### config.mk
export PLATFORM = asap7
export DESIGN_NAME = version_reporter
export DESIGN_NICKNAME = d
export VERILOG_FILES = /design/src/rtl/version_reporter.sv
export SDC_FILE = /design/constraint.sdc
export NUM_CORES = 1
export LEC_CHECK = 0
export BUFFER_PORTS_ARGS = -buffer_cell BUFx4_ASAP7_75t_R
export CORE_AREA = 1 1 6.2 6.4
export CORNER = WC
export CTS_CLUSTER_SIZE = 24
export DETAILED_ROUTE_END_ITERATION = 7
export DIE_AREA = 0 0 7.2 7.4
export GPL_TIMING_DRIVEN = 1
export PLACE_DENSITY_LB_ADDON = 0.25
export SYNTH_ARGS = -nofsm -noshare
export SYNTH_HDL_FRONTEND = slang
export SYNTH_SLANG_ARGS = --single-unit
### constraint.sdc
# times in ps, capacitances in fF
create_clock -name clk -period 1030 [get_ports clk]
set_input_delay 257.5 -clock clk [delete_from_list [all_inputs] [get_ports clk]]
set_output_delay 257.5 -clock clk [all_outputs]
set_load 5 [all_outputs]
### src/rtl/version_reporter.sv
// version_reporter: streams the build version/date as an ASCII line over a valid/ready byte interface.
package version_pkg;
  localparam logic [7:0]  C_VERSION_MAJOR  = 8'd0;
  localparam logic [7:0]  C_VERSION_MINOR  = 8'd0;
  localparam logic [7:0]  C_VERSION_PATCH  = 8'd0;
  localparam logic [7:0]  C_VERSION_BUILD  = 8'd57;
  localparam logic [15:0] C_VERSION_YEAR   = 16'h2025;
  localparam logic [7:0]  C_VERSION_MONTH  = 8'h11;
  localparam logic [7:0]  C_VERSION_DAY    = 8'h07;
  localparam logic [7:0]  C_VERSION_HOUR   = 8'h12;
  localparam logic [7:0]  C_VERSION_MINUTE = 8'h18;
  localparam logic [7:0]  C_VERSION_SECOND = 8'h15;
endpackage

module version_reporter #(
  parameter logic [7:0]  VERSION_MAJOR  = version_pkg::C_VERSION_MAJOR,
  parameter logic [7:0]  VERSION_MINOR  = version_pkg::C_VERSION_MINOR,
  parameter logic [7:0]  VERSION_PATCH  = version_pkg::C_VERSION_PATCH,
  parameter logic [7:0]  VERSION_BUILD  = version_pkg::C_VERSION_BUILD,
  parameter logic [15:0] VERSION_YEAR   = version_pkg::C_VERSION_YEAR,
  parameter logic [7:0]  VERSION_MONTH  = version_pkg::C_VERSION_MONTH,
  parameter logic [7:0]  VERSION_DAY    = version_pkg::C_VERSION_DAY,
  parameter logic [7:0]  VERSION_HOUR   = version_pkg::C_VERSION_HOUR,
  parameter logic [7:0]  VERSION_MINUTE = version_pkg::C_VERSION_MINUTE,
  parameter logic [7:0]  VERSION_SECOND = version_pkg::C_VERSION_SECOND
) (
  input  logic       clk,
  input  logic       rst,
  input  logic       req_i,
  output logic       busy_o,
  output logic       done_o,
  output logic [7:0] tx_data_o,
  output logic       tx_valid_o,
  input  logic       tx_ready_i
);
  localparam int MAX_LEN = 38;

  function automatic int dec_digits(int v);
    return v >= 100 ? 3 : v >= 10 ? 2 : 1;
  endfunction

  function automatic logic [7:0] bcd_char(logic [3:0] n);
    return n < 4'd10 ? 8'h30 + {4'h0, n} : 8'h3F;
  endfunction

  // Whole line is rendered at elaboration; the datapath only walks a constant table.
  function automatic logic [MAX_LEN-1:0][7:0] build_line();
    logic [MAX_LEN-1:0][7:0] l;
    logic [31:0] bin;
    logic [55:0] bcd;
    logic [5:0] n;
    int v;
    l = '0;
    n = '0;
    bin = {VERSION_MAJOR, VERSION_MINOR, VERSION_PATCH, VERSION_BUILD};
    bcd = {VERSION_YEAR, VERSION_MONTH, VERSION_DAY, VERSION_HOUR, VERSION_MINUTE, VERSION_SECOND};
    for (int f = 0; f < 4; f++) begin
      l[n] = f == 0 ? "v" : f == 3 ? "+" : ".";
      n = n + 6'd1;
      v = int'(bin[31:24]);
      bin = bin << 8;
      if (v >= 100) begin
        l[n] = 8'(48 + v / 100);
        n = n + 6'd1;
      end
      if (v >= 10) begin
        l[n] = 8'(48 + (v / 10) % 10);
        n = n + 6'd1;
      end
      l[n] = 8'(48 + v % 10);
      n = n + 6'd1;
    end
    for (int k = 0; k < 14; k++) begin
      if (k % 2 == 0 && k != 2) begin
        l[n] = k == 0 || k == 8 ? " " : k < 8 ? "-" : ":";
        n = n + 6'd1;
      end
      l[n] = bcd_char(bcd[55:52]);
      bcd = bcd << 4;
      n = n + 6'd1;
    end
    l[n] = 8'h0D;
    l[n+6'd1] = 8'h0A;
    return l;
  endfunction

  localparam int LEN = 26 + dec_digits(int'(VERSION_MAJOR)) + dec_digits(int'(VERSION_MINOR))
                     + dec_digits(int'(VERSION_PATCH)) + dec_digits(int'(VERSION_BUILD));
  localparam logic [5:0] LAST = 6'(LEN - 1);
  localparam logic [MAX_LEN-1:0][7:0] LINE = build_line();

  typedef enum logic {IDLE, SEND} state_t;

  state_t     state, state_n;
  logic [5:0] idx, idx_n;
  logic [7:0] data_n;
  logic       done_n;
  logic       last;

  always_ff @(posedge clk) begin
    if (rst) begin
      state     <= IDLE;
      idx       <= '0;
      tx_data_o <= '0;
      done_o    <= 1'b0;
    end else begin
      state     <= state_n;
      idx       <= idx_n;
      tx_data_o <= data_n;
      done_o    <= done_n;
    end
  end

  always_comb begin
    state_n = state;
    idx_n   = idx;
    data_n  = tx_data_o;
    done_n  = 1'b0;
    last    = idx == LAST;
    if (state == IDLE && req_i) begin
      state_n = SEND;
      idx_n   = '0;
      data_n  = LINE[0];
    end else if (state == SEND && tx_ready_i) begin
      state_n = last ? IDLE : SEND;
      done_n  = last;
      idx_n   = last ? 6'd0 : idx + 6'd1;
      data_n  = last ? 8'h00 : LINE[idx + 6'd1];
    end
  end

  assign busy_o     = state == SEND;
  assign tx_valid_o = state == SEND;
endmodule

[After elaboration in Yosys (flattened, before gate mapping)]
Memory sizes are Yosys's and may differ from the RTL's.
Cells that the tools add are included.
Operators by class
  bitwise logic cells: 2
  order comparisons: 1
  mux-type cells: 8
  reduce and logical (&&, ||, !) cells: 5
  eq/ne operators: 1
  add/subtract/negate cells: 1
Operators with widths (number)
  8-bit two-way mux: 2
  7-bit two-way mux: 2
  6-bit by 7-bit < comparator with 1-bit output (second input constant): 1
  6-bit by 1-bit adder with 6-bit output (second input constant): 1
  6-bit by 5-bit equality test with 1-bit output (second input constant): 1
  6-bit two-way mux: 1
  1-bit two-way mux: 3
  3-bit OR reduction: 1
  1-bit logical AND: 2
  1-bit NOT: 2
  2-bit nonzero test: 1
  2-bit OR reduction: 1
Storage, ports and cells
  output and inout port bits: 11
  memories kept: 1
  bits in read-only memories: 512
  bits in registers: 16
  input bits: 4
Memories
  (no name shown): words 64, width 8, read ports 1, clocked after memory_dff 0, wr ports 0, RTL line 128  | data_n = last ? 8'h00 : LINE[idx + 6'd1];

[Depth between registers and ports, before layout]
Gate-level depths: netlist (run 1).
  depth in word-level cells: 6
  depth in mapped cells: 6

[Worst setup path after synthesis (run 1)]
OpenSTA, ideal clock, no wires.
  kind: reg-to-output
  from: register state, in the netlist busy_o
  to: output tx_valid_o
  arrival time: 203.4 ps
  data required time: 772.5 ps
  stages on the path, launching flop included: 4
  buffers on the path: 2
  path slack: 569.1 ps
  cells stage by stage: DFFHQNx1 -> BUFx3 -> INVx2 -> BUFx2
RTL lines
  start, declared: RTL line 94  | state_t state, state_n;
  start signal, assigned: RTL line 107  | state <= state_n;
  end, declared: RTL line 33  | output logic tx_valid_o,
No word-level cell between the ends.

[Worst setup path in the final report (run 1)]
  from: register state, in the netlist busy_o
  to: output tx_valid_o
No word-level cell between the ends.

==> impl_metrics.ini, run 1 <==
[status]
status = finished, final reports clean

[power]
p_per_area_nw_per_um2 = 1630
combinationalPowerShare_pct = 22.0
seq_power_share_pct = 52.3
power_leakage_uw = 0.223
total_power_uw = 28.3
irDropWorstVdd_mv = 1.16
p_int_uw = 20.0
switching_share_pct = 28.4
pwr-share-clk_pct = 25.7
switching_power_uw = 8.04

[timing]
fin_skew_ps = 5.36
maxSlewViolCount = 0
period_minus_slack_ps = 547
finalSetupViolCount = 0
min_period_over_period_pct = 53.1
timing.slew.headroom_pct = 42.4
fmax_ghz = 1.83
tns_ps = 0
rsz0062_at_grt = no
hold_viol = 0
tightest_slew_ps = 184

[die]
die_h_um = 7.40
pin_count = 15
core-area_um2 = 26.3
initial_utilization_pct = 59.5
dieArea_um2 = 53.3
die_x_um = 7.20
rows = 19

[setup_path]
cp_max_fo = 6
critical_path.max_stage_delay_ps = 121
required_ps = 773
crit_chain = INVx2 > BUFx4
slowest_stage = DFFHQNx1
cp_num_cells = 2
critPathArrivalTime_ps = 289
end_kind = output port
rr_worst_depth = 5
cp.buffers_inverters = 2
critical_path.top_delay_family = flip-flops
worst-setup-path-type = reg -> out
startpoint_type = register

[logic_synthesis]
syn_nets = 138
syn_inst = 134
synthArstFlopShare_pct = 0
yosysWarningCount = 1
ys_ff_latch = 15
ys_seq_area_share_pct = 27.9
syn_area_um2 = 15.7
synth_cell_types = 32
syn_avg_cell_area_um2 = 0.117
ys.flop_type = DFFHQNx1

[final_layout]
nets = 144
mostFrequentLayoutCell = INVx1
register_area_um2 = 4.37
n_fill_cell = 161
areaGrowthSynthToFinish_pct = 10.5
multiInputGateArea_um2 = 9.35
final_cell_mix = INVx1 (16), DFFHQNx1 (15), BUFx4 (13), OR3x1 (9)
antennaDiodeCount = 0
drive_gt1_share_pct = 35.3

[placement]
port_buffers = 13
hpwl_um = 207
gp_congestion = 0.474

[min_path]
min_path_cells = 2
hold_path.class = reg -> reg

[clocking]
postCtsSetupRepairBufs = 0
cts_max_level = 1
hold_buffers = 0
tritoncts = done
cts_sinks = 15
clock-root-buffer = BUFx2
clk_pin_slew_worst_paths_ps = 42
clk_latency_ps = 64
cts_resized = 0
cts_buffers = 3
cts_buffer_depth = 2

[drt]
antenna_left = 0
num_vias = 1189
routed_via_density = 6.72
drc = 0
wl_per_cell_um = 1.56
drt_iter0_markers = 28
finalWirelength_um = 276
drt_first_pass_iters = 2

[global_routing]
grt_pass1_wl_um = 452
track_usage_pct = 6.74
grt_pass1_vias = 1041
gr-total-overflow = 0
grt_start_max_net_pins = 16

[run]
drv_cap = 0
registers in the layout, indices dropped and copies added, names as in the netlist:
register and cells:
tx_data_o 7, busy_o 1, idx 6, done_o 1
layer usage:
metal  up-vias  wire, µm  GRT usage (%)
M1         474         -              -
M2         617       103           14.7
M3          86       139           13.9
M4          12        27           2.23
M5           0         5           2.01
M6           0         0              0
M7           -         0              0
power by group through the flow:
stage / sequential, µW / clock [µW] / combinational [µW]
after floorplan: 15.1 / 0 / 5.38
after global placement: 15.3 / 0 / 6.18
after detailed placement: 15.3 / 0 / 6.23
after CTS: 14.8 / 7.27 / 6.25
after global routing: 14.8 / 7.66 / 6.48
final: 14.8 / 7.27 / 6.23
cell type report:
class                      count  share of cell area (%)
tie                            1                   0.253
multi-input combinational     88                    54.0
inverter                      18                    4.72
tap                           38                    6.40
sequential                    15                    25.3
timing repair buffer          13                    7.67
clock buffer                   4                    1.68
worst min-delay path, stage by stage (launching register included):
cell and delay (ps):
DFFHQNx1 80, OR3x1 29, NAND2x1 13
worst paths after layout:
kind,start,to,slack [ps]
max reg2reg,idx[4]$_SDFFE_PP0P_,tx_data_o[3]$_SDFFE_PP0P_,595
min reg2reg,tx_data_o[0]$_SDFFE_PP0P_,tx_data_o[0]$_SDFFE_PP0P_,96
max,busy_o$_SDFFE_PP0P_,tx_valid_o,483
min,tx_data_o[0]$_SDFFE_PP0P_,tx_data_o[0]$_SDFFE_PP0P_,96
metrics by stage:
step	setup slack, ps	hold slack [ps]	util, %	area, µm²	std cells
floorplan	569	88.8	-	15.7	134
global placement	542	92.1	64.7	17.0	173
detailed placement	538	96.4	64.7	17.0	173
CTS	484	96.2	65.8	17.3	177
global route	474	99.4	65.8	17.3	177
finish	483	96.0	65.8	17.3	177
synth_stat cells (2+ instances only):
master,number,share of area [%]
AO21x1,8,4.5
NAND2x1,5,2.8
INVx2,2,0.74
OR2x2,3,1.7
AO22x1,2,1.7
AND3x1,6,3.4
XNOR2x2,2,2.0
BUFx6f,2,1.9
OA211x2,8,6.0
AO32x1,2,1.5
INVx1,16,4.5
AND2x2,7,3.9
OR4x1,5,3.3
DFFHQNx1,15,28
OAI21x1,3,2.2
AOI211x1,3,3.4
OR3x1,9,5.0
OR5x1,2,1.5
AOI21x1,3,2.2
NOR2x1,7,3.9
OA21x2,6,3.9
BUFx2,8,3.7
kinds of logic (layout without fill, tap and decap cells):
logic type,after synthesis,after routing,share of synthesized area [%]
simple gates,48,48,29.1
compound gates,38,38,28.6
buf+inv,30,35,12.1
flops,15,15,27.9
xor+xnor,2,2,2.05
other cells,1,1,0.279
(Power assumes the default switching activity.)
==> inputs of run 2 (changes only) <==
--- a/config.mk
+++ b/config.mk
@@ -5,12 +5,13 @@
 export SDC_FILE = /design/constraint.sdc
 export NUM_CORES = 1
 export LEC_CHECK = 0
+export ABC_AREA = 1
 export BUFFER_PORTS_ARGS = -buffer_cell BUFx4_ASAP7_75t_R
-export CORE_AREA = 1 1 6.2 6.4
+export CORE_AREA = 1 1 6.9 7.1
 export CORNER = WC
 export CTS_CLUSTER_SIZE = 24
 export DETAILED_ROUTE_END_ITERATION = 7
-export DIE_AREA = 0 0 7.2 7.4
+export DIE_AREA = 0 0 7.9 8.1
 export GPL_TIMING_DRIVEN = 1
 export PLACE_DENSITY_LB_ADDON = 0.25
 export SYNTH_ARGS = -nofsm -noshare
==> constraint.sdc (replaced) <==
# times in ps, capacitances in fF
create_clock -name clk -period 497 [get_ports clk]
set_input_delay 124.25 -clock clk [delete_from_list [all_inputs] [get_ports clk]]
set_output_delay 124.25 -clock clk [all_outputs]
set_load 5 [all_outputs]
==> impl_metrics.ini, run 2 <==
[timing]
period_minus_slack_ps = 412
rsz0062_at_grt = no
timing.slew.headroom_pct = 59.4
fin_skew_ps = 5.12
fmax_ghz = 2.43
finalSetupViolCount = 0
tightest_slew_ps = 130
tns_ps = 0
hold_viol = 0
min_period_over_period_pct = 82.8
maxSlewViolCount = 0
whs_ps = 83.1

[final_layout]
drive_gt1_share_pct = 30.6
nets = 165
final_cell_mix = NAND2x1 (23), INVx1 (19), DFFHQNx1 (15), AOI21x1 (14), BUFx4 (13)
stdcell_count = 204
regMostFlops = tx_data_o
antennaDiodeCount = 0
postLayoutCoreUtil_pct = 56.0
finalInstanceArea_um2 = 19.4
n_fill_cell = 212
mostFrequentLayoutCell = NAND2x1
areaGrowthSynthToFinish_pct = 9.92
reg.largest.list = tx_data_o: 7 flops, idx: 6 flops
largest_reg_flops = 7

[placement]
dp.cells = 200
gp_congestion = 0.489
postPlaceCellArea_um2 = 19.1
hpwl_um = 237
port_buffers = 13

[logic_synthesis]
synth_most_common_cell = NAND2x1
yosys-top-cells-count = NAND2x1 (23), INVx1 (19), DFFHQNx1 (15), AOI21x1 (14), NOR2x1 (12)
syn_inst = 148
synth_top_area_share_pct = 24.8
synth_cell_types = 26
ys_ff_latch = 15
ys.flop_type = DFFHQNx1
syn_avg_cell_area_um2 = 0.119
syn_nets = 152
yosys-top-cells-area = DFFHQNx1 (25%), NAND2x1 (11%), AOI21x1 (9.3%)
ys_seq_area_share_pct = 24.8
syn_area_um2 = 17.6
synthArstFlopShare_pct = 0
yosys.area.top_type = DFFHQNx1
yosysWarningCount = 1

[min_path]
hold_path.class = in -> reg
hold_end = tx_data_o[1]$_SDFFE_PP0P_
min_path_cells = 2
min-delay-start = rst

[setup_path]
crit_start = idx[1]$_SDFFE_PP0P_
timing.rr.start = idx[1]$_SDFFE_PP0P_
slowest_stage = DFFHQNx1
rr_worst_depth = 6
critPathArrivalTime_ps = 457
end_kind = register
cp_max_fo = 6
startpoint_type = register
required_ps = 543
crit_top_cell = NAND2x1
worst-setup-path-type = reg -> reg
r2r_setup_slack_ps = 85
critical_path.max_stage_delay_ps = 131
reg2reg_to = tx_data_o[1]$_SDFFE_PP0P_
crit_chain = INVx1 > NAND2x1 > NOR3x1 > AOI211x1 > NAND2x1 > AOI21x1

[drt]
num_vias = 1171
routed_via_density = 5.74
drt_iter0_markers = 5
drt_first_pass_iters = 2
finalWirelength_um = 286
wl_per_cell_um = 1.40
drc = 0
antenna_left = 0

[clocking]
clk_latency_ps = 65
cts_buffer_depth = 2
postCtsSetupRepairBufs = 0
cts_sinks = 15
cts_buffers = 3
cts_resized = 0
tritoncts = done
hold_buffers = 0
cts_max_level = 1
clock-root-buffer = BUFx2
clk_pin_slew_worst_paths_ps = 44

[global_routing]
grt_pass1_wl_um = 505
gr-total-overflow = 0
track_usage_pct = 6.23
grt_pass1_vias = 1173
grt_start_max_net_pins = 10

[die]
die_x_um = 7.90
initial_utilization_pct = 50.9
core-area_um2 = 34.6
pin_count = 15
rows = 22
dieArea_um2 = 64.0
die_h_um = 8.10

[status]
status = finished, final reports clean

[run]
drv_cap = 0

[power]
power_leakage_uw = 0.242
p_per_area_nw_per_um2 = 3040
irDropWorstVdd_mv = 1.92
-- run 2: cell count changes after synthesis, sizes merged, moves of 3 or more --
| cell | change |
|---|---|
| OR2 | -3 |
| NAND2 | +19 |
| NOR2 | +7 |
| AOI21 | +11 |
| AND3 | -5 |
| OAI21 | +5 |
| BUF | -3 |
| OA211 | -7 |
| NAND3 | +5 |
| XOR2 | +3 |
| INV | +5 |
| OR4 | -5 |
| OR3 | -8 |
-- run 2: power by group --
part / leakage, µW / internal [µW] / switching [µW]
registers: 0.0402 / 29.2 / 0.871
clock network: 0.00377 / 6.36 / 9.36
logic: 0.198 / 5.45 / 7.41
-- run 2: worst max path at each step --
stage | end | cells after the start
floorplan | tx_data_o[4]$_SDFFE_PP0P_ | 9
global placement | busy_o$_SDFFE_PP0P_ | 5
detailed placement | busy_o$_SDFFE_PP0P_ | 5
CTS | tx_data_o[1]$_SDFFE_PP0P_ | 6
global route | tx_data_o[5]$_SDFFE_PP0P_ | 6
finish | tx_data_o[1]$_SDFFE_PP0P_ | 6
-- run 2: cell families (layout without fill, tap and decap cells) --
logic type,count (synthesis),after routing,synth area share (%)
buffers and inverters,32,44,14.2
other,1,1,0.248
xor gates and xnor gates,3,3,2.73
AOI/OAI and AO/OA,41,41,26.0
and+or+nand+nor,56,56,32.0
DFF,15,15,24.8
-- run 2: worst max-delay path: cells and delay by family (launching register included) --
family / cells / cell delay [ps]
buffers and inverters: 1 / 48
DFF: 1 / 131
and+or+nand+nor: 3 / 125
AOI/OAI and AO/OA: 2 / 87
-- run 2: area by class of cell --
class,count,area (µm²),area share (%)
Multi-Input combinational cell,100,10.7,55.3
Sequential cell,15,4.37,22.6
Timing Repair Buffer,17,1.62,8.35
Tap cell,44,1.28,6.62
Inverter,23,1.06,5.49
Clock buffer,4,0.292,1.50
Tie cell,1,0.0437,0.226
-- run 2: routing by layer --
layer	part of all wire, %	track usage (%)	vias up	routed length, µm
M1	-	-	487	-
M4	6.6	1.62	11	19
M6	0	0	0	0
M7	0	0	-	0
M2	37	13.3	634	106
M3	52	12.9	39	150
M5	3.1	2.57	0	9
-- run 2: stage by stage --
step | setup slack, ps | power, µW
2_1_floorplan | 139 | 42.4
3_3_place_gp | 84.9 | 44.5
3_5_place_dp | 84.2 | 44.5
4_1_cts | 86.8 | 59.3
5_1_grt | 63.4 | 60.7
6_report | 85.3 | 58.9
==> inputs of run 3 (changes only) <==
--- a/config.mk
+++ b/config.mk
@@ -7,11 +7,11 @@
 export LEC_CHECK = 0
 export ABC_AREA = 1
 export BUFFER_PORTS_ARGS = -buffer_cell BUFx4_ASAP7_75t_R
-export CORE_AREA = 1 1 6.9 7.1
+export CORE_AREA = 1 1 6.7 6.9
 export CORNER = WC
 export CTS_CLUSTER_SIZE = 24
 export DETAILED_ROUTE_END_ITERATION = 7
-export DIE_AREA = 0 0 7.9 8.1
+export DIE_AREA = 0 0 7.7 7.9
 export GPL_TIMING_DRIVEN = 1
 export PLACE_DENSITY_LB_ADDON = 0.25
 export SYNTH_ARGS = -nofsm -noshare
==> constraint.sdc (replaced) <==
# times in ps, capacitances in fF
create_clock -name clk -period 410 [get_ports clk]
set_input_delay 102.5 -clock clk [delete_from_list [all_inputs] [get_ports clk]]
set_output_delay 102.5 -clock clk [all_outputs]
set_load 5 [all_outputs]
==> impl_metrics.ini, run 3 (synthesis results as in run 2) <==
[drt]
num_vias = 1166
drt-m2-wl_um = 116
wl_per_cell_um = 1.33
drc = 0
antenna_left = 0
finalWirelength_um = 273
routed_via_density = 5.66
dr_wl_m4_um = 14
wl_m3_um = 129
drt_first_pass_iters = 3
drt_iter0_markers = 15

[clocking]
tritoncts = done
cts_resized = 0
cts_buffer_depth = 2
hold_buffers = 0
clk_latency_ps = 64
clock-root-buffer = BUFx2
clk_pin_slew_worst_paths_ps = 42
postCtsSetupRepairBufs = 0
cts_buffers = 3
cts_max_level = 1
cts_sinks = 15

[min_path]
hold_end = tx_data_o[5]$_SDFFE_PP0P_
hold_path.class = in -> reg
min-delay-start = rst
min_path_cells = 2

[global_routing]
grt_pass1_wl_um = 479
grt_start_max_net_pins = 10
grt_pass1_vias = 1129
gr-total-overflow = 0
track_usage_pct = 6.28

[final_layout]
final_cell_mix = NAND2x1 (23), INVx1 (19), DFFHQNx1 (15), AOI21x1 (14), BUFx4 (13)
mostFrequentLayoutCell = NAND2x1
areaGrowthSynthToFinish_pct = 11.3
nets = 169
reg.largest.list = tx_data_o: 7 flops, idx: 6 flops
regMostFlops = tx_data_o
drive_gt1_share_pct = 32.3
antennaDiodeCount = 0
postLayoutCoreUtil_pct = 61.1
n_fill_cell = 172
largest_reg_flops = 7

[power]
p_per_area_nw_per_um2 = 3600
pwr-share-clk_pct = 25.7
combinationalPowerShare_pct = 22.7
switching_share_pct = 29.0
switching_power_uw = 20.5
irDropWorstVdd_mv = 1.90
p_int_uw = 49.9
power_leakage_uw = 0.249
seq_power_share_pct = 51.6

[setup_path]
rr_worst_depth = 8
critPathArrivalTime_ps = 426
startpoint_type = register
slowest_stage = DFFHQNx1
cp_max_fo = 8
timing.rr.start = idx[3]$_SDFFE_PP0P_
critical_path.max_stage_delay_ps = 108
reg2reg_to = tx_data_o[4]$_SDFFE_PP0P_
end_kind = register
required_ps = 453
r2r_setup_slack_ps = 27
worst-setup-path-type = reg -> reg
crit_chain = BUFx2 > INVx2 > AO21x1 > NAND3x1 > NAND2x1 > NAND2x1 > NAND2x1 > AOI21x1
crit_top_cell = NAND2x1

[die]
pin_count = 15
dieArea_um2 = 60.8
rows = 21
core-area_um2 = 32.1
die_h_um = 7.90
initial_utilization_pct = 54.9
die_x_um = 7.70

[timing]
maxSlewViolCount = 0
tightest_slew_ps = 107
fin_skew_ps = 6.04
timing.slew.headroom_pct = 66.6
min_period_over_period_pct = 93.3
whs_ps = 65.1
tns_ps = 0
rsz0062_at_grt = no
fmax_ghz = 2.61
period_minus_slack_ps = 383
finalSetupViolCount = 0
hold_viol = 0

[status]
status = finished, final reports clean

[run]
drv_cap = 0

[placement]
gp_congestion = 0.468
hpwl_um = 236
port_buffers = 13
## run 3: layer usage
layer	vias up	global-route usage, %	share of wire (%)
M7	-	0	0
M6	0	0	0
M5	0	3.10	4.8
M4	15	1.91	5.1
M3	38	12.7	47
M2	618	12.9	42
M1	495	-	-
## run 3: metrics by stage
step / setup slack (ps) / power [µW] / cells / cell area (µm²)
after CTS: 25.7 / 71.4 / 206 / 19.6
after global routing: 11.0 / 73.3 / 206 / 19.6
after detailed placement: 29.7 / 54.1 / 202 / 19.3
after global placement: 36.6 / 53.9 / 202 / 19.3
final: 27.5 / 70.7 / 206 / 19.6
after floorplan: 52.0 / 51.3 / 148 / 17.6
## run 3: power groups by stage
stage / sequential (µW) / combinational (µW) / clock, µW
final: 36.5 / 16.1 / 18.2
after global routing: 36.5 / 16.9 / 19.9
after CTS: 36.5 / 16.2 / 18.6
after detailed placement: 37.9 / 16.2 / 0
after global placement: 37.9 / 16.1 / 0
after floorplan: 37.7 / 13.6 / 0
## run 3: worst max path at each step
| stage | from | to | slack [ps] | cells after the start |
|---|---|---|---|---|
| 5_1_grt | idx[3]$_SDFFE_PP0P_ | tx_data_o[4]$_SDFFE_PP0P_ | 11 | 8 |
| 2_1_floorplan | idx[0]$_SDFFE_PP0P_ | tx_data_o[4]$_SDFFE_PP0P_ | 52 | 9 |
| 4_1_cts | idx[3]$_SDFFE_PP0P_ | tx_data_o[4]$_SDFFE_PP0P_ | 26 | 8 |
| 6_report | idx[3]$_SDFFE_PP0P_ | tx_data_o[4]$_SDFFE_PP0P_ | 27 | 8 |
| 3_3_place_gp | idx[3]$_SDFFE_PP0P_ | tx_data_o[4]$_SDFFE_PP0P_ | 37 | 8 |
| 3_5_place_dp | idx[3]$_SDFFE_PP0P_ | tx_data_o[4]$_SDFFE_PP0P_ | 30 | 8 |
## run 3: cell type report
| class | instances | area [µm²] | share of cell area (%) |
|---|---|---|---|
| Multi-Input combinational cell | 100 | 10.7 | 54.6 |
| Sequential cell | 15 | 4.37 | 22.3 |
| Timing Repair Buffer | 21 | 1.92 | 9.80 |
| Tap cell | 42 | 1.22 | 6.24 |
| Inverter | 23 | 1.06 | 5.42 |
| Clock buffer | 4 | 0.292 | 1.48 |
| Tie cell | 1 | 0.0437 | 0.223 |
## run 3: critical path, delay by kind of cell (launching register included)
family                 cells  cell delay, ps
AOI/OAI and AO/OA          2              71
DFF                        1             108
buffers and inverters      2             103
and+or+nand+nor            4              81
